[src/rtl/flash_audio_pkg.sv]
// Shared definitions for the flash audio path: sample/address widths,
// playable index range and the sample reader state encoding.
`timescale 1ns/1ps
package flash_audio_pkg;

    localparam int FLASH_ADDR_W = 23;
    localparam int SAMPLE_W     = 16;

    // Sample index range covered by the flash word address space.
    localparam logic [31:0] first_addr = 32'h0000_0000;
    localparam logic [31:0] last_addr  = 32'((64'd1 << (FLASH_ADDR_W + 1)) - 64'd1);

    typedef enum logic [2:0] {
        ST_IDLE      = 3'd0,
        ST_LOOKUP    = 3'd1,
        ST_REQ       = 3'd2,
        ST_WAIT_DATA = 3'd3,
        ST_RESPOND   = 3'd4
    } state_t;

endpackage

[src/rtl/flash_word_cache.sv]
// Single-entry cache of the last flash word fetched by the sample reader.
`timescale 1ns/1ps
module flash_word_cache #(
    parameter int ADDR_W = 23
) (
    input  logic              clk,
    input  logic              reset_n,
    input  logic              invalidate,
    input  logic              load,
    input  logic [ADDR_W-1:0] load_addr,
    input  logic [31:0]       load_data,
    input  logic [ADDR_W-1:0] lookup_addr,
    output logic              hit,
    output logic [31:0]       word
);

    logic              valid;
    logic [ADDR_W-1:0] word_addr;

    // Data always loads so an in-flight sample survives a coincident invalidate.
    always_ff @(posedge clk or negedge reset_n) begin
        if (!reset_n) begin
            valid     <= 1'b0;
            word_addr <= '0;
            word      <= '0;
        end else begin
            if (load) begin
                word_addr <= load_addr;
                word      <= load_data;
            end
            if (invalidate)
                valid <= 1'b0;
            else if (load)
                valid <= 1'b1;
        end
    end

    assign hit = valid && (word_addr == lookup_addr);

endmodule

[src/rtl/flash_sample_reader.sv]
// Fetches the 32-bit flash word holding a sample index over Avalon-MM and
// returns the selected 16-bit half, reusing the last word when it matches.
`timescale 1ns/1ps
module flash_sample_reader #(
    parameter int FLASH_ADDR_W   = flash_audio_pkg::FLASH_ADDR_W,
    parameter int TIMEOUT_CYCLES = 1024,
    parameter bit UPPER_FIRST    = 1'b0
) (
    input  logic                    clk,
    input  logic                    reset_n,
    input  logic                    sample_req,
    input  logic [31:0]             sample_addr,
    input  logic                    flush,
    output logic                    busy,
    output logic                    sample_valid,
    output logic [15:0]             sample_data,
    output logic                    read_error,
    output logic                    overrun,
    output logic [FLASH_ADDR_W-1:0] flash_address,
    output logic                    flash_read,
    output logic [3:0]              flash_byteenable,
    input  logic                    flash_waitrequest,
    input  logic [31:0]             flash_readdata,
    input  logic                    flash_readdatavalid
);

    // state        | meaning
    // ST_IDLE      | waiting for sample_req
    // ST_LOOKUP    | compare latched word address with the cache
    // ST_REQ       | flash_read held until waitrequest drops
    // ST_WAIT_DATA | read accepted, waiting for readdatavalid or timeout
    // ST_RESPOND   | present the selected half, pulse sample_valid
    import flash_audio_pkg::*;

    localparam int TMR_W = (TIMEOUT_CYCLES > 1) ? $clog2(TIMEOUT_CYCLES) : 1;
    localparam logic [TMR_W-1:0] TMR_LAST = TMR_W'(TIMEOUT_CYCLES - 1);

    state_t                  state;
    logic [FLASH_ADDR_W-1:0] req_word;
    logic                    req_half;
    logic [TMR_W-1:0]        tmr;
    logic                    cache_hit;
    logic                    cache_load;
    logic                    cache_inval;
    logic [31:0]             cache_word;
    logic                    timeout;
    logic [SAMPLE_W-1:0]     sel_half;
    logic                    unused_addr_bits;

    assign flash_byteenable = 4'b1111;
    // Index bits above the flash word range are intentionally dropped.
    assign unused_addr_bits = ^sample_addr[31:FLASH_ADDR_W+1];

    assign cache_load  = (state == ST_WAIT_DATA) && flash_readdatavalid;
    assign timeout     = (state == ST_WAIT_DATA) && !flash_readdatavalid && (tmr == TMR_LAST);
    assign cache_inval = flush || timeout;
    assign sel_half    = (req_half ^ UPPER_FIRST) ? cache_word[31:16] : cache_word[15:0];

    flash_word_cache #(
        .ADDR_W(FLASH_ADDR_W)
    ) u_cache (
        .clk        (clk),
        .reset_n    (reset_n),
        .invalidate (cache_inval),
        .load       (cache_load),
        .load_addr  (req_word),
        .load_data  (flash_readdata),
        .lookup_addr(req_word),
        .hit        (cache_hit),
        .word       (cache_word)
    );

    always_ff @(posedge clk or negedge reset_n) begin
        if (!reset_n) begin
            state         <= ST_IDLE;
            busy          <= 1'b0;
            sample_valid  <= 1'b0;
            sample_data   <= '0;
            read_error    <= 1'b0;
            overrun       <= 1'b0;
            flash_read    <= 1'b0;
            flash_address <= '0;
            req_word      <= '0;
            req_half      <= 1'b0;
            tmr           <= '0;
        end else begin
            sample_valid <= 1'b0;
            if (sample_req && busy)
                overrun <= 1'b1;
            case (state)
                ST_IDLE: begin
                    if (sample_req) begin
                        req_word <= sample_addr[FLASH_ADDR_W:1];
                        req_half <= sample_addr[0];
                        busy     <= 1'b1;
                        state    <= ST_LOOKUP;
                    end
                end
                ST_LOOKUP: begin
                    if (cache_hit) begin
                        state <= ST_RESPOND;
                    end else begin
                        flash_address <= req_word;
                        flash_read    <= 1'b1;
                        state         <= ST_REQ;
                    end
                end
                ST_REQ: begin
                    if (!flash_waitrequest) begin
                        flash_read <= 1'b0;
                        tmr        <= '0;
                        state      <= ST_WAIT_DATA;
                    end
                end
                ST_WAIT_DATA: begin
                    if (flash_readdatavalid) begin
                        state <= ST_RESPOND;
                    end else if (tmr == TMR_LAST) begin
                        sample_data  <= '0;
                        sample_valid <= 1'b1;
                        busy         <= 1'b0;
                        read_error   <= 1'b1;
                        state        <= ST_IDLE;
                    end else begin
                        tmr <= tmr + TMR_W'(1);
                    end
                end
                ST_RESPOND: begin
                    sample_data  <= sel_half;
                    sample_valid <= 1'b1;
                    busy         <= 1'b0;
                    state        <= ST_IDLE;
                end
                default: state <= ST_IDLE;
            endcase
        end
    end

endmodule

[config.mk]
export PLATFORM = ihp-sg13g2
export DESIGN_NAME = flash_sample_reader
export DESIGN_NICKNAME = d
export VERILOG_FILES = /design/src/rtl/flash_audio_pkg.sv /design/src/rtl/flash_word_cache.sv /design/src/rtl/flash_sample_reader.sv
export SDC_FILE = /design/constraint.sdc
export NUM_CORES = 1
export LEC_CHECK = 0
export ABC_AREA = 1
export ABC_CLOCK_PERIOD_IN_PS = 3700
export BUFFER_PORTS_ARGS = -buffer_cell sg13g2_buf_4
export CAP_MARGIN = 30
export CORE_ASPECT_RATIO = 1.1
export CORE_MARGIN = 25
export CORE_UTILIZATION = 60
export CTS_CLUSTER_DIAMETER = 150
export DETAILED_ROUTE_END_ITERATION = 10
export PLACE_DENSITY_LB_ADDON = 0.12
export RECOVER_POWER = 50
export SYNTH_ARGS = -nofsm -noshare
export SYNTH_HDL_FRONTEND = slang
export SYNTH_SLANG_ARGS = --single-unit
[constraint.sdc]
create_clock -name clk -period 3.7 [get_ports clk]
set_input_delay 0.555 -clock clk [delete_from_list [all_inputs] [get_ports clk]]
set_output_delay 0.555 -clock clk [all_outputs]
set_load 0.1 [all_outputs]
[ihp-sg13g2_excerpts/config.mk]
# Some lines of ihp-sg13g2/config.mk
# The design's config.mk overrides what is set with ?=.
export DONT_USE_CELLS += \
sg13g2_lgcp_1 \
sg13g2_sighold \
sg13g2_slgcp_1 \
sg13g2_dfrbp_2
export IO_PLACER_V ?= Metal2
export IO_PLACER_H ?= Metal3
export CORE_MARGIN ?= 17.5
export PLACE_DENSITY ?= 0.65
export MIN_ROUTING_LAYER    ?= Metal2
export MAX_ROUTING_LAYER    ?= Metal5
[ihp-sg13g2_excerpts/tech.lef]
# Some lines of ihp-sg13g2/lef/sg13g2_tech.lef
LAYER Metal1
  TYPE ROUTING ;
  DIRECTION HORIZONTAL ;
  PITCH 0.42 ;
  WIDTH 0.16 ;
END Metal1
LAYER Metal2
  TYPE ROUTING ;
  DIRECTION VERTICAL ;
  PITCH 0.48 ;
  WIDTH 0.20 ;
END Metal2
LAYER Metal3
  TYPE ROUTING ;
  DIRECTION HORIZONTAL ;
  PITCH 0.42 ;
  WIDTH 0.20 ;
END Metal3
LAYER Metal4
  TYPE ROUTING ;
  DIRECTION VERTICAL ;
  PITCH 0.48 ;
  WIDTH 0.20 ;
END Metal4
LAYER Metal5
  TYPE ROUTING ;
  DIRECTION HORIZONTAL ;
  PITCH 0.42 ;
  WIDTH 0.20 ;
END Metal5
# Some lines of ihp-sg13g2/lef/sg13g2_stdcell.lef
SITE CoreSite
  CLASS CORE ;
  SIZE 0.48 BY 3.78 ;
END CoreSite
[ihp-sg13g2_excerpts/setRC.tcl]
# Some lines of ihp-sg13g2/setRC.tcl
# kohm/um and pF/um, for estimates until the routed wires are extracted.
set_layer_rc -layer Metal2 -resistance 2.53519E-03 -capacitance 1.69121E-04
set_layer_rc -layer Metal3 -resistance 1.54329E-03 -capacitance 1.82832E-04
set_layer_rc -layer Metal4 -resistance 6.31424E-04 -capacitance 1.66454E-04
set_layer_rc -layer Metal5 -resistance 6.84051E-04 -capacitance 8.57431E-05
set_wire_rc -signal -resistance 2.07259E-03 -capacitance 1.73072E-04
set_wire_rc -clock -resistance 2.48603E-03 -capacitance 1.44812E-04
[ihp-sg13g2_excerpts/cells.lib]
/* An excerpt, not the whole library; the values are those that the flow read. Cells: for some kinds
   of gate, the type with the most instances after synthesis (run 1). Some cells of the worst setup
   path after layout (run 1) are included. Some of that path's arcs have their delay table, in full.
   Where several tables fit an arc's edges, the slowest sets its delay; tables that set no delay on
   this path are left out. Other cells, attributes and tables are omitted. */
/* ihp-sg13g2/lib/sg13g2_stdcell_typ_1p20V_25C.lib */
library (sg13g2_stdcell_typ_1p20V_25C) {
  delay_model : table_lookup;
  capacitive_load_unit (1,pf);
  leakage_power_unit : "1pW";
  time_unit : "1ns";
  voltage_unit : "1V";
  input_threshold_pct_fall : 50;
  input_threshold_pct_rise : 50;
  nom_temperature : 25;
  nom_voltage : 1.2;
  output_threshold_pct_fall : 50;
  output_threshold_pct_rise : 50;
  slew_lower_threshold_pct_fall : 20;
  slew_lower_threshold_pct_rise : 20;
  slew_upper_threshold_pct_fall : 80;
  slew_upper_threshold_pct_rise : 80;
  operating_conditions (sg13g2_stdcell_typ_1p20V_25C) {
    process : 1;
    temperature : 25;
    voltage : 1.2;
  }
  lu_table_template (TIMING_DELAY_7x7ds1) {
    variable_1 : input_net_transition;
    variable_2 : total_output_net_capacitance;
  }
  cell (sg13g2_buf_1) {
    area : 7.2576;
    pin (X) {
      direction : "output";
      function : "A";
      max_capacitance : 0.3;
      timing () {
        related_pin : "A";
        timing_sense : positive_unate;
        timing_type : combinational;
        cell_rise (TIMING_DELAY_7x7ds1) {
          index_1 ("0.0186, 0.0966, 0.174, 0.3294, 0.6408, 1.263, 2.5074");
          index_2 ("0.001, 0.0234, 0.039, 0.0648, 0.108, 0.18, 0.3");
          values ( \
            "0.0497009, 0.115315, 0.158891, 0.230819, 0.350969, 0.551218, 0.884669", \
            "0.0829743, 0.149228, 0.192875, 0.26469, 0.385024, 0.585176, 0.91895", \
            "0.103788, 0.170779, 0.214343, 0.286279, 0.406452, 0.606907, 0.940268", \
            "0.132908, 0.202704, 0.246186, 0.317797, 0.437829, 0.63809, 0.971759", \
            "0.172056, 0.249008, 0.292117, 0.363637, 0.483223, 0.683356, 1.01661", \
            "0.224761, 0.315172, 0.358203, 0.429152, 0.5489, 0.747993, 1.08054", \
            "0.295565, 0.406667, 0.45348, 0.525325, 0.64542, 0.845755, 1.1786" \
          );
        }
      }
    }
    pin (A) {
      direction : "input";
      capacitance : 0.00226339;
      rise_capacitance : 0.00229273;
      fall_capacitance : 0.00223405;
    }
  }
  cell (sg13g2_dfrbpq_1) {
    area : 48.9888;
    cell_leakage_power : 510.516;
    pin (Q) {
      direction : "output";
      function : "IQ";
      max_capacitance : 0.3;
    }
    pin (CLK) {
      direction : "input";
      capacitance : 0.00276968;
      rise_capacitance : 0.00296935;
      fall_capacitance : 0.00253673;
    }
    pin (D) {
      direction : "input";
      capacitance : 0.00141962;
      rise_capacitance : 0.00140953;
      fall_capacitance : 0.00142972;
    }
    pin (RESET_B) {
      direction : "input";
      capacitance : 0.00508666;
      rise_capacitance : 0.00509659;
      fall_capacitance : 0.00507838;
    }
    ff (IQ,IQN) {
      clear : "RESET_B'";
      clocked_on : "CLK";
      next_state : "D";
    }
  }
  cell (sg13g2_nand2_1) {
    area : 7.2576;
    cell_leakage_power : 81.2456;
    pin (Y) {
      direction : "output";
      function : "!(A*B)";
      max_capacitance : 0.3;
      timing () {
        related_pin : "A";
        timing_sense : negative_unate;
        timing_type : combinational;
        cell_rise (TIMING_DELAY_7x7ds1) {
          index_1 ("0.0186, 0.0966, 0.174, 0.3294, 0.6408, 1.263, 2.5074");
          index_2 ("0.001, 0.0234, 0.039, 0.0648, 0.108, 0.18, 0.3");
          values ( \
            "0.022718, 0.0868603, 0.130096, 0.20142, 0.320847, 0.520133, 0.85146", \
            "0.0437056, 0.129513, 0.174291, 0.246105, 0.365471, 0.565524, 0.89649", \
            "0.0541793, 0.163308, 0.213434, 0.287968, 0.407899, 0.606988, 0.938816", \
            "0.0673349, 0.215685, 0.278617, 0.36541, 0.493274, 0.695091, 1.0268", \
            "0.0822709, 0.29173, 0.37664, 0.49014, 0.644312, 0.865312, 1.20561", \
            "0.0964593, 0.388683, 0.511224, 0.665425, 0.871485, 1.1448, 1.53076", \
            "0.10454, 0.507495, 0.681373, 0.905076, 1.19194, 1.56387, 2.05647" \
          );
        }
      }
    }
    pin (A) {
      direction : "input";
      capacitance : 0.00288593;
      rise_capacitance : 0.00292764;
      fall_capacitance : 0.00284422;
    }
    pin (B) {
      direction : "input";
      capacitance : 0.00297812;
      rise_capacitance : 0.00309603;
      fall_capacitance : 0.0028602;
    }
  }
  cell (sg13g2_o21ai_1) {
    area : 9.072;
    cell_leakage_power : 126.64;
    pin (Y) {
      direction : "output";
      function : "!((A1+A2)*B1)";
      max_capacitance : 0.3;
      timing () {
        related_pin : "B1";
        timing_sense : negative_unate;
        timing_type : combinational;
        when : "(!A1 * A2)";
        cell_rise (TIMING_DELAY_7x7ds1) {
          index_1 ("0.0186, 0.0966, 0.174, 0.3294, 0.6408, 1.263, 2.5074");
          index_2 ("0.001, 0.0234, 0.039, 0.0648, 0.108, 0.18, 0.3");
          values ( \
            "0.0262113, 0.103863, 0.156151, 0.242507, 0.386914, 0.627693, 1.0289", \
            "0.049992, 0.147256, 0.200681, 0.287231, 0.43188, 0.672791, 1.0747", \
            "0.0625123, 0.18345, 0.241251, 0.329751, 0.474512, 0.715363, 1.11694", \
            "0.0802571, 0.241576, 0.311932, 0.411152, 0.56194, 0.803997, 1.20556", \
            "0.103777, 0.328262, 0.421662, 0.547293, 0.722422, 0.979961, 1.38616", \
            "0.13537, 0.446501, 0.576663, 0.744918, 0.972709, 1.28196, 1.72688", \
            "0.176977, 0.604649, 0.788552, 1.02673, 1.33513, 1.7471, 2.29607" \
          );
        }
      }
    }
    pin (A1) {
      direction : "input";
      capacitance : 0.00337155;
      rise_capacitance : 0.00346418;
      fall_capacitance : 0.00327892;
    }
    pin (A2) {
      direction : "input";
      capacitance : 0.0033406;
      rise_capacitance : 0.00352754;
      fall_capacitance : 0.00315366;
    }
    pin (B1) {
      direction : "input";
      capacitance : 0.00320963;
      rise_capacitance : 0.00329962;
      fall_capacitance : 0.00311964;
    }
  }
}
=== Yosys cells after proc, flatten, opt, wreduce, memory -nomap -nowiden ===
Cells that the tools add are included.

* $add $sub $neg: 1
* Multipliers: 0
* Div/mod/pow operators: 0
* Order comparisons: 0
* Eq/ne operators: 13
* Shift-type cells: 0
* Muxes and demuxes: 26
* Bitwise logic cells: 2
* Reductions and logical operators: 21

{| class="wikitable"
|+ Operators by type and width
! kind !! number
|-
| two-way mux 16 bit || 3
|-
| one-hot mux 16 bit (2 select lines) || 1
|-
| two-way mux 10 bit || 3
|-
| == test 23 bit || 1
|-
| one-hot mux 10 bit (2 select lines) || 1
|-
| two-way mux 3 bit || 5
|-
| one-hot mux 3 bit (4 select lines) || 1
|-
| AND reduction 3 bit || 4
|-
| adder 10 x 1 -> 10 bit (second input constant) || 1
|-
| == test 10 bit (second input constant) || 1
|-
| inequality test 2 bit (second input constant) || 5
|-
| two-way mux 1 bit || 9
|-
| AND reduction 4 bit || 2
|-
| nonzero test 2 bit || 4
|-
| == test 3 x 2 -> 1 bit (second input constant) || 2
|-
| logical AND 1 bit || 5
|-
| one-hot mux 1 bit (2 select lines) || 2
|-
| AND reduction 2 bit || 2
|-
| == test 3 x 1 -> 1 bit (second input constant) || 1
|-
| == test 3 bit (second input constant) || 1
|-
| zero test 3 bit || 1
|-
| inequality test 3 x 2 -> 1 bit (second input constant) || 1
|-
| one-hot mux 1 bit (3 select lines) || 1
|-
| nonzero test 3 bit || 1
|-
| 4 further kinds || 5
|}

* Register bits after elaboration: 137
* Latch bits: 0
* Memory bits (writable): 0
* Bits in read-only memories: 0
* Output and inout port bits: 48
* Word-level logic and storage cells: 77
* Memories kept: 0

=== Longest topological paths before layout ===
Gate-level depths: netlist (run 1).

* Depth in word-level cells: 5
* Depth in mapped cells: 11
* Mapped depth without buffers: 9

=== Modules after synthesis ===
Synthesis (run 1) repeated with hierarchy kept, for this count alone.

* Cell total of the unflattened synthesis: 551
* Area, all modules: 11,135.0 um2

{| class="wikitable"
|+ By module, submodules not included
! module !! instances !! cells an instance !! area each (um2) !! sequential area each (um2)
|-
| flash_sample_reader || 1 || 350 || 6,555.4 || 3,968.1
|-
| flash_word_cache || 1 || 201 || 4,579.5 || 2,743.4
|}

=== Least setup slack after synthesis (run 1) ===
No wires, ideal clock.

* Path kind: input to register
* From: input flash_readdatavalid
* To: register u_cache.word[26]
* Arrival: 1.250 ns
* Slack: 2.328 ns
* Stages on the path: 5
* Path through: inv_1 nor2_1 buf_1 buf_1 mux2_1

* Cells in the longest elaborated chain, start to end: 1

{| class="wikitable"
|+ Ends and longest elaborated chain
! what !! line !! RTL
|-
| start: declaration || flash_sample_reader.sv:24 || <nowiki>input logic flash_readdatavalid</nowiki>
|-
| logical AND 1 bit || flash_sample_reader.sv:54 || <nowiki>assign cache_load = (state == ST_WAIT_DATA) && flash_readdatavalid;</nowiki>
|-
| end signal: assignment || flash_word_cache.sv:29 || <nowiki>word <= load_data;</nowiki>
|-
| end: declaration || flash_word_cache.sv:14 || <nowiki>output logic [31:0] word</nowiki>
|}

Every way passes these cells.
A chain may end at the register's enable or synchronous reset.

=== Final worst setup path (run 1) ===
* From: register tmr[0]
* To: register tmr[6]

* Cells in the longest elaborated chain, start to end: 4
* Elaborated cells on any way between the ends: 7
* Classes of those cells: add/sub: 1; eq/ne: 2; mux: 3; reduce/logical: 1

{| class="wikitable"
|+ Ends and longest elaborated chain
! what !! line !! RTL
|-
| start: declaration || flash_sample_reader.sv:41 || <nowiki>logic [TMR_W-1:0] tmr;</nowiki>
|-
| start signal: assignment || flash_sample_reader.sv:125 || <nowiki>tmr <= tmr + TMR_W'(1);</nowiki>
|-
| adder 10 x 1 -> 10 bit || flash_sample_reader.sv:125 ||
|-
| two-way mux 10 bit || flash_sample_reader.sv:118 || <nowiki>end else if (tmr == TMR_LAST) begin</nowiki>
|-
| two-way mux 10 bit || flash_sample_reader.sv:116 || <nowiki>if (flash_readdatavalid) begin</nowiki>
|-
| one-hot mux 10 bit (2 select lines) || flash_sample_reader.sv:90 || <nowiki>case (state)</nowiki>
|}

Several ways; a longest one is shown, not always the timed one. The select of a mux whose other input is x is not followed.

=== Cells and area after synthesis (run 1), for the excerpt's cell types ===
{| class="wikitable"
|+ Cells by type
! cell !! number !! area of all instances (um2)
|-
| dfrbpq_1 || 137 || 6,711.5
|-
| nand2_1 || 115 || 834.6
|-
| o21ai_1 || 74 || 671.3
|-
| buf_1 || 30 || 217.7
|-
| types not in the excerpt (19) || 264 || 2,441.7
|-
| total || 620 || 10,876.9
|}

=== Slew, load and delay along the final worst setup path (run 1) ===
With extracted wires. A load is pins plus wire; the timer also models wire resistance, so a delay can differ from the table's value at that load.

* Path kind: register to register
* Launch clock arrival: 0.4217 ns

{| class="wikitable"
|+ Arc by arc
! cell !! pins !! edge in and out !! wire delay to the input (ns) !! input transition (ns) !! fanout !! load capacitance (pF) !! arc delay (ns) !! output arrival (ns)
|-
| dfrbpq_1 || CLK to Q || rise to rise || 0.0000 || 0.0365 || 4 || 0.0211 || 0.2235 || 0.6452
|-
| nand2_2 || A to Y || rise to fall || 0.0001 || 0.0928 || 3 || 0.0120 || 0.0766 || 0.7219
|-
| nor3_1 || C to Y || fall to rise || 0.0002 || 0.0577 || 4 || 0.0186 || 0.2272 || 0.9492
|-
| nand4_1 || A to Y || rise to fall || 0.0004 || 0.2621 || 4 || 0.0166 || 0.2697 || 1.2194
|-
| nor3_1 || C to Y || fall to rise || 0.0002 || 0.2397 || 4 || 0.0158 || 0.2610 || 1.4806
|-
| nand3_1 || A to Y || rise to fall || 0.0002 || 0.2506 || 4 || 0.0197 || 0.2505 || 1.7313
|-
| nand2_1 || A to Y || fall to rise || 0.0001 || 0.2175 || 4 || 0.0137 || 0.1259 || 1.8573
|-
| buf_1 || A to X || rise to rise || 0.0001 || 0.1018 || 8 || 0.0352 || 0.1834 || 2.0408
|-
| nand2_1 || A to Y || rise to fall || 0.0003 || 0.1493 || 1 || 0.0053 || 0.0861 || 2.1272
|-
| o21ai_1 || B1 to Y || fall to rise || 0.0000 || 0.0625 || 1 || 0.0039 || 0.0509 || 2.1782
|}

* Arrival: 2.1783 ns
* Required time: 3.9900 ns
* Slack: 1.8118 ns

==> results.py, run 1 <==
metrics = {
    "cells_and_area": {
        "drive_above_1_share_pct": 21.7,
        "area_growth_pct": 23.6,
        "utilization_pct": 77.4,
        "design_area_um2": 13400,
        "antenna_cells": 0,
        "finalNetCount": 875,
    },
    "global_route": {
        "grt_max_degree": 17,
        "overflow": 0,
        "grt.total_usage_pct": 8.32,
        "grt_pass1_wl_um": 32200,
        "grt_pass1_vias": 5003,
        "antenna_found_initial": 0,
    },
    "outcome": {
        "violations": "max-fanout violations",
        "outcome": "finished with violations",
    },
    "die": {
        "dieArea_um2": 34100,
        "die_w_um": 178,
        "initial_utilization_pct": 62.6,
        "rows": 36,
        "core_area_um2": 17400,
        "taps": 0,
        "io_pins": 118,
        "die_y_um": 191,
    },
    "critical_path": {
        "path_class": "reg2reg",
        "worst_setup_path_start_kind": "flop",
        "worst-path-max-fanout": 8,
        "critical_path.max_stage_delay_ns": 0.27,
        "cp_slowest_cell": "nand4_1",
        "endpoint_kind": "flop",
        "cp_data_required_time_ns": 3.99,
        "crit_chain": "nand2_2, nor3_1, nand4_1, nor3_1, nand3_1, nand2_1, buf_1, nand2_1, o21ai_1",
        "worstPathArrival_ns": 2.18,
    },
    "clocking": {
        "clock_path_buffers": 3,
        "cts_tree": "done",
        "cts_buffers": 49,
        "cts.sinks": 137,
        "cts_resized": 0,
        "cts_setup_buffers": 0,
        "cts_hold_buf": 0,
        "clkTransAtPathRegs_ns": 0.04,
        "clk_latency_ns": 0.43,
        "clock-root-buffer": "buf_4",
        "htree_levels": 5,
    },
    "logic_synthesis": {
        "synthMuxAreaShare_pct": 3.50,
        "yosys.area_share.simple_pct": 16.6,
        "ys_ff_latch": 137,
        "yosys-top-cells-count": "dfrbpq_1, nand2_1, o21ai_1, inv_1, nor2_1",
        "synth_comb_area_leader": "simple AND/OR/NAND/NOR gates",
        "avgSynthCellArea_um2": 17.5,
        "yosysTopAreaCell": "dfrbpq_1",
        "yosysWarnings": 1,
        "synth_flop_cell": "dfrbpq_1",
        "synth_compound_area_share_pct": 11.2,
        "synthesis.area_um2": 10900,
        "netlist_top_cells_area": "dfrbpq_1, nand2_1, o21ai_1, a21oi_1, mux2_1",
        "yosysUniqueCellTypes": 23,
        "synth_cells": 620,
        "synth_xor_area_share_pct": 1.07,
        "synth_top_area_share_pct": 61.7,
        "ys_seq_area_share_pct": 61.7,
        "yosysMostFrequentCell": "dfrbpq_1",
    },
    "placement": {
        "dp_hpwl_um": 15800,
        "detailedPlace.worstSlack_ns": 1.75,
        "numPortBuffers": 105,
        "gp_congestion": 0.544,
        "place_area_um2": 12600,
    },
    "power_and_ir_drop": {
        "sequentialPowerShare_pct": 49.8,
        "leakage_nw": 352,
        "intPower_mw": 4.21,
        "p_comb_share_pct": 33.4,
        "power_density_nw_per_um2": 469,
        "netSwitchingPower_mw": 2.09,
        "ir_drop_v": 0.00711,
        "clkPwrFrac_pct": 16.8,
        "power_switching_share_pct": 33.1,
    },
    "route": {
        "vias": 4763,
        "drc": 0,
        "dr.first_iter.drc_count": 242,
        "routedWlPerCell_um": 25.2,
        "wl_um": 20500,
        "vias_per_cell": 5.87,
        "ant_nets": 0,
        "dr.pass1.iters": 4,
    },
    "timing": {
        "setup_tns_ns": 0,
        "setup_violations": 0,
        "slew_violations": 0,
        "relSlewSlack_pct": 87.4,
        "whs_ns": 0.260,
        "setup_ws_ns": 1.81,
        "finalHoldViolations": 0,
        "fin_worst_skew_ns": 0.00880,
        "max_freq_mhz": 530,
        "fin_crit_sh_pct": 51.0,
        "drv_fanout": 1,
        "worst-slew-pin-transition_ns": 0.317,
        "rsz0062_at_grt": "no",
        "fin_crit_ns": 1.89,
    },
    "job": {
        "drv_cap": 0,
    },
    "min_path": {
        "hold_class": "in2reg",
    },
}
[metal layers]
metal / share of wire [%] / GRT usage, % / vias up / routed length [um]
Metal1: - / - / 2485 / -
Metal2: 55 / 21.2 / 2204 / 11200
Metal3: 44 / 12.8 / 74 / 8900
Metal4: 1.8 / 0.185 / 0 / 359
Metal5: 0 / 0 / - / 0
[power groups by stage]
stage	Clock [mW]	Combinational, mW	Sequential [mW]
after floorplan	0	0.800	3.85
after global placement	0	2.05	3.13
after detailed placement	0	2.10	3.15
after CTS	1.07	2.12	3.14
after global routing	1.14	2.27	3.19
final	1.06	2.11	3.14
[worst paths after layout]
kind	start	to	slack, ns	depth (start not counted)
max	tmr[0]$_DFFE_PN0P_	tmr[6]$_DFFE_PN0P_	1.81	9
min	flush	u_cache.valid$_DFFE_PN0P_	0.26	2
max reg2reg	tmr[0]$_DFFE_PN0P_	tmr[6]$_DFFE_PN0P_	1.81	9
min reg2reg	sample_data[15]$_DFFE_PN0P_	sample_data[15]$_DFFE_PN0P_	0.29	2
max in group asynchronous	reset_n	flash_address[19]$_DFFE_PN0P_	2.42	4
min in group asynchronous	reset_n	u_cache.valid$_DFFE_PN0P_	0.45	1
[cells in the final DEF, fill, tap and decap left out, types with 21 or more instances in the layout]
cell	Yosys	layout
nand2_1	115	115
dfrbpq_1	137	137
nor2_1	49	49
inv_1	65	74
nand2_2	21	21
o21ai_1	74	74
a21oi_1	43	43
mux2_1	21	21
buf_1	30	60
buf_4	0	137
[state kept, by name (all words and copies together), names as in the netlist, 3 cells and up]
name	count
u_cache.word_addr	23
flash_address	23
u_cache.word	32
tmr	10
sample_data	16
req_word	23
state	3
[critical path: cells and delay by family, from the launching register on]
family          cells  cell delay, ns
buf+inv             1            0.18
compound gates      1            0.05
flops               1            0.22
simple gates        7            1.31
[final cells by class]
class	count	area, um^2
multi-input combinational	384	3500
clock buffer	49	856
tie	4	29.0
sequential	137	6710
clock inverter	9	49.0
inverter	65	354
timing repair buffer	164	1950
fill	691	3930
[cell families after synthesis]
group,after synthesis
other,1
muxes,21
and+or+nand+nor,224
xor gates and xnor gates,8
AOI/OAI and AO/OA,131
DFF,137
buffers and inverters,98
[through the flow]
stage,power [mW],cells
finish,6.30,812
global route,6.60,812
CTS,6.32,812
detailed placement,5.25,754
global placement,5.18,754
floorplan,4.65,623
Power figures use the tool's default switching activity.
==> inputs of run 2 (changes only) <==
--- a/config.mk
+++ b/config.mk
@@ -5,13 +5,13 @@
 export SDC_FILE = /design/constraint.sdc
 export NUM_CORES = 1
 export LEC_CHECK = 0
-export ABC_AREA = 1
-export ABC_CLOCK_PERIOD_IN_PS = 3700
+export ABC_AREA = 0
+export ABC_CLOCK_PERIOD_IN_PS = 1860
 export BUFFER_PORTS_ARGS = -buffer_cell sg13g2_buf_4
 export CAP_MARGIN = 30
 export CORE_ASPECT_RATIO = 1.1
 export CORE_MARGIN = 25
-export CORE_UTILIZATION = 60
+export CORE_UTILIZATION = 55
 export CTS_CLUSTER_DIAMETER = 150
 export DETAILED_ROUTE_END_ITERATION = 10
 export PLACE_DENSITY_LB_ADDON = 0.12
==> constraint.sdc (replaced) <==
create_clock -name clk -period 1.86 [get_ports clk]
set_input_delay 0.279 -clock clk [delete_from_list [all_inputs] [get_ports clk]]
set_output_delay 0.279 -clock clk [all_outputs]
set_load 0.1 [all_outputs]
==> run 2 against run 1 <==
Against the previous run:
- the flow still finishes with violations (max-fanout violations)
- cell area rose by 2.7%
- count of clock-buffer cells in the layout did not move
- clock power rose to 3.4 times the previous value
- setup slack got worse by 1.4 ns
- critical path depth fell by 3
- wire length fell by 4.2%
- cell count fell by 20%
- register-to-register slack got worse by 1.4 ns
- highest routed layer unchanged
==> results.py, run 2 <==
metrics = {
    "route": {
        "wl_um": 19600,
        "dr.first_iter.drc_count": 149,
        "vias_per_cell": 5.98,
        "ant_nets": 0,
        "vias": 3881,
        "dr.pass1.iters": 4,
        "routedWlPerCell_um": 30.2,
        "drc": 0,
    },
    "critical_path": {
        "crit_chain": "xnor2_1, nand4_1, nor4_1, a21oi_1, buf_1, mux2_1",
        "critical_path.max_stage_delay_ns": 0.24,
        "cp_slowest_cell": "nor4_1",
        "crit_family": "simple AND/OR/NAND/NOR gates",
        "r2r_slack_ns": 0.38,
        "path_class": "reg2reg",
        "regToRegStartpoint": "req_word[6]$_DFFE_PN0P_",
        "cp_data_required_time_ns": 2.10,
        "endpoint_kind": "flop",
        "reg2reg_to": "flash_address[10]$_DFFE_PN0P_",
        "reg2reg_depth": 6,
        "worst_setup_path_start_kind": "flop",
        "critPathBufInv": 1,
        "worstPathArrival_ns": 1.73,
        "worst-path-max-fanout": 8,
    },
    "die": {
        "taps": 0,
        "die_y_um": 197,
        "core_area_um2": 19100,
        "io_pins": 118,
        "initial_utilization_pct": 56.6,
        "die_w_um": 184,
        "dieArea_um2": 36200,
        "rows": 38,
    },
    "clocking": {
        "clock_path_buffers": 3,
        "cts_hold_buf": 0,
        "cts_buffers": 49,
        "cts_setup_buffers": 0,
        "cts_resized": 0,
        "clk_latency_ns": 0.37,
        "cts_tree": "done",
        "clkTransAtPathRegs_ns": 0.02,
        "cts.sinks": 137,
        "htree_levels": 5,
        "clock-root-buffer": "buf_8",
    },
    "global_route": {
        "grt_max_degree": 17,
        "overflow": 0,
        "grt_pass1_wl_um": 30900,
        "grt_pass1_vias": 4350,
        "grt.total_usage_pct": 7.58,
        "antenna_found_initial": 0,
    },
    "placement": {
        "gp_congestion": 0.542,
        "detailedPlace.worstSlack_ns": 0.393,
        "dp.cells": 591,
        "place_area_um2": 12400,
        "numPortBuffers": 105,
        "dp_hpwl_um": 14700,
    },
    "logic_synthesis": {
        "synth_flop_cell": "dfrbpq_1",
        "yosysTopAreaCell": "dfrbpq_1",
        "yosysWarnings": 1,
        "ys_seq_area_share_pct": 62.1,
        "yosysUniqueCellTypes": 30,
        "synth_top_area_share_pct": 62.1,
        "synthesis.area_um2": 10800,
        "ys_ff_latch": 137,
        "yosys-top-cells-count": "dfrbpq_1, mux2_1, nor2_1, a21oi_1, xnor2_1",
        "yosysMostFrequentCell": "dfrbpq_1",
        "netlist_top_cells_area": "dfrbpq_1, mux2_1, xnor2_1, a21oi_1, a21o_1",
        "avgSynthCellArea_um2": 23.5,
        "synth_cells": 459,
    },
    "cells_and_area": {
        "area_growth_pct": 27.8,
        "design_area_um2": 13800,
        "final-seq-area_um2": 6710,
        "mostFrequentLayoutCell": "dfrbpq_1",
        "regMostFlops": "u_cache.word",
        "fillers": 764,
        "antenna_cells": 0,
        "final_cells": 649,
        "finalNetCount": 712,
        "mostFrequentLayoutCells": "dfrbpq_1, mux2_1, buf_4, buf_1, buf_8",
        "multi_input_area_um2": 3690,
        "utilization_pct": 72.3,
        "largest_reg_flops": 32,
        "drive_above_1_share_pct": 21.7,
    },
    "timing": {
        "slew_violations": 0,
        "max_freq_mhz": 674,
        "relSlewSlack_pct": 81.3,
        "drv_fanout": 1,
        "fin_worst_skew_ns": 0.0119,
        "setup_violations": 0,
        "whs_ns": 0.0352,
        "setup_ws_ns": 0.376,
        "setup_tns_ns": 0,
        "worst-slew-pin-transition_ns": 0.468,
        "fin_crit_sh_pct": 79.8,
        "finalHoldViolations": 0,
        "fin_crit_ns": 1.48,
        "rsz0062_at_grt": "no",
    },
    "power_and_ir_drop": {
        "ir_drop_v": 0.0223,
        "power.total_mw": 14.1,
        "power_density_nw_per_um2": 1020,
        "leakage_nw": 461,
    },
    "min_path": {
        "hold_class": "in2reg",
        "hold_path_depth": 2,
        "hp-start": "flush",
        "hold_end": "u_cache.valid$_DFFE_PN0P_",
    },
    "job": {
        "drv_cap": 0,
    },
    "outcome": {
        "violations": "max-fanout violations",
        "outcome": "finished with violations",
    },
}
==> run 2: changes by cell type after synthesis, sizes merged, moves of 17 or more <==
cell,before,now
inv,65,8
mux2,21,104
nand2,136,7
nor2,49,30
nor2b,4,21
o21ai,74,13
==> run 2: kinds of logic (layout without fill, tap and decap cells) <==
| logic type | count (synthesis) | count (layout) | share of synthesized area (%) |
|---|---|---|---|
| AOI/OAI and AO/OA | 60 | 60 | 5.72 |
| xor gates and xnor gates | 23 | 23 | 3.09 |
| buffers and inverters | 39 | 226 | 3.68 |
| DFF | 137 | 137 | 62.1 |
| muxes | 104 | 104 | 17.5 |
| other | 1 | 4 | 0.0672 |
| and+or+nand+nor | 95 | 95 | 7.87 |
==> run 2: worst max-delay path by stage <==
stage | from | end | slack (ns) | cells past startpoint
floorplan | state[0]$_DFFE_PN0P_ | sample_data[10]$_DFFE_PN0P_ | 0.64 | 10
global placement | req_word[6]$_DFFE_PN0P_ | flash_address[10]$_DFFE_PN0P_ | 0.42 | 6
detailed placement | req_word[6]$_DFFE_PN0P_ | flash_address[15]$_DFFE_PN0P_ | 0.39 | 6
CTS | req_word[6]$_DFFE_PN0P_ | flash_address[10]$_DFFE_PN0P_ | 0.34 | 6
global route | req_word[17]$_DFFE_PN0P_ | flash_address[10]$_DFFE_PN0P_ | 0.23 | 6
finish | req_word[6]$_DFFE_PN0P_ | flash_address[10]$_DFFE_PN0P_ | 0.38 | 6
==> run 2: final cells by class <==
class | count | share of cell area (%)
timing repair buffer | 160 | 13.0
clock inverter | 9 | 0.355
tie | 4 | 0.210
multi-input combinational | 282 | 26.7
sequential | 137 | 48.6
inverter | 8 | 0.315
clock buffer | 49 | 10.9
==> run 2: metal layers <==
layer / track usage (%) / wire [um] / vias to the layer above
Metal5: 0 / 0 / -
Metal4: 0 / 104 / 0
Metal3: 11.3 / 8260 / 22
Metal2: 20.0 / 11200 / 1785
Metal1: - / - / 2074
==> run 2: power by group <==
| part | switching (mW) | internal, mW |
|---|---|---|
| Sequential | 0.613 | 5.88 |
| Combinational | 2.41 | 1.63 |
| Clock | 1.05 | 2.56 |
| Total | 4.08 | 10.1 |
==> inputs of run 3 (changes only) <==
--- a/config.mk
+++ b/config.mk
@@ -6,12 +6,12 @@
 export NUM_CORES = 1
 export LEC_CHECK = 0
 export ABC_AREA = 0
-export ABC_CLOCK_PERIOD_IN_PS = 1860
+export ABC_CLOCK_PERIOD_IN_PS = 1300
 export BUFFER_PORTS_ARGS = -buffer_cell sg13g2_buf_4
 export CAP_MARGIN = 30
 export CORE_ASPECT_RATIO = 1.1
 export CORE_MARGIN = 25
-export CORE_UTILIZATION = 55
+export CORE_UTILIZATION = 50
 export CTS_CLUSTER_DIAMETER = 150
 export DETAILED_ROUTE_END_ITERATION = 10
 export PLACE_DENSITY_LB_ADDON = 0.12
==> constraint.sdc (replaced) <==
create_clock -name clk -period 1.3 [get_ports clk]
set_input_delay 0.195 -clock clk [delete_from_list [all_inputs] [get_ports clk]]
set_output_delay 0.195 -clock clk [all_outputs]
set_load 0.1 [all_outputs]
==> run 3 against run 2 <==
Against the previous run:
- the flow still finishes with violations (max-fanout violations)
- global-route usage decreased by 0.51 points
- maximum frequency rose by 16%
- wire length is 3.6% higher
- critical path depth up 1
- die area up 7.3%
- first-iteration DRC count grew 2.7%
- register-to-register slack got worse by 0.35 ns
- cell area grew 5.7%
- combinational power up 60%
- critical endpoint is now flash_address[18]$_DFFE_PN0P_
- largest cell class unchanged
==> results.py, run 3 (synthesized netlist as in run 2, its figures left out) <==
metrics = {
    "global_route": {
        "overflow": 0,
        "grt_max_degree": 17,
        "grt.total_usage_pct": 7.07,
        "grt_pass1_wl_um": 30900,
        "grt_pass1_vias": 4443,
        "antenna_found_initial": 0,
    },
    "cells_and_area": {
        "final_cells": 701,
        "mostFrequentLayoutCell": "dfrbpq_1",
        "utilization_pct": 69.1,
        "finalNetCount": 764,
        "regMostFlops": "u_cache.word",
        "area_growth_pct": 35.1,
        "drive_above_1_share_pct": 25.5,
        "largest_reg_flops": 32,
        "antenna_cells": 0,
        "mostFrequentLayoutCells": "dfrbpq_1, mux2_1, buf_4, buf_1, buf_8",
    },
    "die": {
        "die_w_um": 190,
        "core_area_um2": 21100,
        "dieArea_um2": 38800,
        "io_pins": 118,
        "die_y_um": 204,
        "taps": 0,
        "initial_utilization_pct": 51.2,
        "rows": 40,
    },
    "route": {
        "dr.pass1.iters": 4,
        "routed-wl-metal3_um": 8840,
        "dr.first_iter.drc_count": 153,
        "wl_metal2_um": 11200,
        "wl_metal4_um": 290,
        "vias": 4123,
        "vias_per_cell": 5.88,
        "ant_nets": 0,
        "drc": 0,
        "routedWlPerCell_um": 29.0,
        "wl_um": 20300,
    },
    "critical_path": {
        "worstPathArrival_ns": 1.52,
        "worst-path-max-fanout": 7,
        "cp_data_required_time_ns": 1.54,
        "worst_setup_path_start_kind": "flop",
        "endpoint_kind": "flop",
        "reg2reg_depth": 7,
        "path_class": "reg2reg",
    },
    "job": {
        "drv_cap": 0,
    },
    "min_path": {
        "hold_path_depth": 2,
        "hold_class": "in2reg",
    },
    "timing": {
        "setup_ws_ns": 0.0231,
        "drv_fanout": 1,
        "setup_tns_ns": 0,
        "slew_violations": 0,
        "fin_worst_skew_ns": 0.00531,
        "fin_crit_ns": 1.28,
        "setup_violations": 0,
        "fin_crit_sh_pct": 98.2,
        "relSlewSlack_pct": 82.6,
        "finalHoldViolations": 0,
        "rsz0062_at_grt": "yes",
        "worst-slew-pin-transition_ns": 0.435,
        "max_freq_mhz": 783,
    },
    "power_and_ir_drop": {
        "power_density_nw_per_um2": 1420,
        "leakage_nw": 554,
        "ir_drop_v": 0.0104,
    },
    "clocking": {
        "cts.sinks": 137,
        "clk_latency_ns": 0.36,
        "clock-root-buffer": "buf_8",
        "cts_tree": "done",
        "htree_levels": 5,
        "clkTransAtPathRegs_ns": 0.03,
        "cts_buffers": 49,
        "clock_path_buffers": 3,
    },
    "outcome": {
        "outcome": "finished with violations",
        "violations": "max-fanout violations",
    },
    "placement": {
        "numPortBuffers": 105,
        "dp.cells": 621,
        "dp_hpwl_um": 15400,
        "detailedPlace.worstSlack_ns": -0.00101,
        "gp_congestion": 0.534,
    },
}
-- run 3: path summary, 6_finish.rpt --
| path | from | end | slack, ns |
|---|---|---|---|
| max in group asynchronous | reset_n | req_word[19]$_DFFE_PN0P_ | 0.64 |
| hold reg to reg | overrun$_DFFE_PN0P_ | overrun$_DFFE_PN0P_ | 0.28 |
| setup reg to reg | req_word[6]$_DFFE_PN0P_ | flash_address[18]$_DFFE_PN0P_ | 0.02 |
| setup / recovery | req_word[6]$_DFFE_PN0P_ | flash_address[18]$_DFFE_PN0P_ | 0.02 |
| min in group asynchronous | reset_n | req_word[10]$_DFFE_PN0P_ | 0.13 |
| hold / removal | sample_addr[2] | req_word[1]$_DFFE_PN0P_ | 0.03 |
-- run 3: cell type report --
| class | instances | area, um^2 |
|---|---|---|
| Clock buffer | 49 | 1500 |
| Clock inverter | 9 | 49.0 |
| Timing Repair Buffer | 212 | 2530 |
| Inverter | 8 | 43.5 |
| Sequential cell | 137 | 6720 |
| Fill cell | 886 | 6520 |
| Multi-Input combinational cell | 282 | 3720 |
| Tie cell | 4 | 29.0 |
-- run 3: through the flow --
stage	power (mW)	hold slack (ns)	instance area [um^2]
after CTS	20.9	0.00225	14300
after detailed placement	15.6	0.277	12700
final	20.8	0.0285	14600
after global routing	21.6	0.000655	14600
after global placement	15.5	0.275	12700
after floorplan	13.7	0.251	10800
-- run 3: routing by layer --
layer / global-route usage, % / up-vias / share of wire (%)
Metal5: 0 / - / 0
Metal4: 0 / 0 / 1.4
Metal3: 11.2 / 55 / 44
Metal2: 17.7 / 1882 / 55
Metal1: - / 2186 / -
-- run 3: where the power goes --
part           total, mW  switching, mW  internal, mW
sequential          9.16          0.733          8.42
clock               5.18           1.52          3.66
combinational       6.45           3.71          2.74
-- run 3: what timing repair did --
action	CTS	global route
endpoints found under the setup margin	9	51
pin swaps	1	9
setup buffers	0	8
gates resized for setup	1	17
hold buffers	2	12
hold endpoints to repair	2	12
-- run 3: critical path, stage by stage (launching register included) --
cell,delay [ns]
dfrbpq_1,0.18
xnor2_1,0.12
nand4_1,0.18
nor4_2,0.21
a21oi_2,0.12
buf_2,0.12
buf_8,0.09
mux2_1,0.13
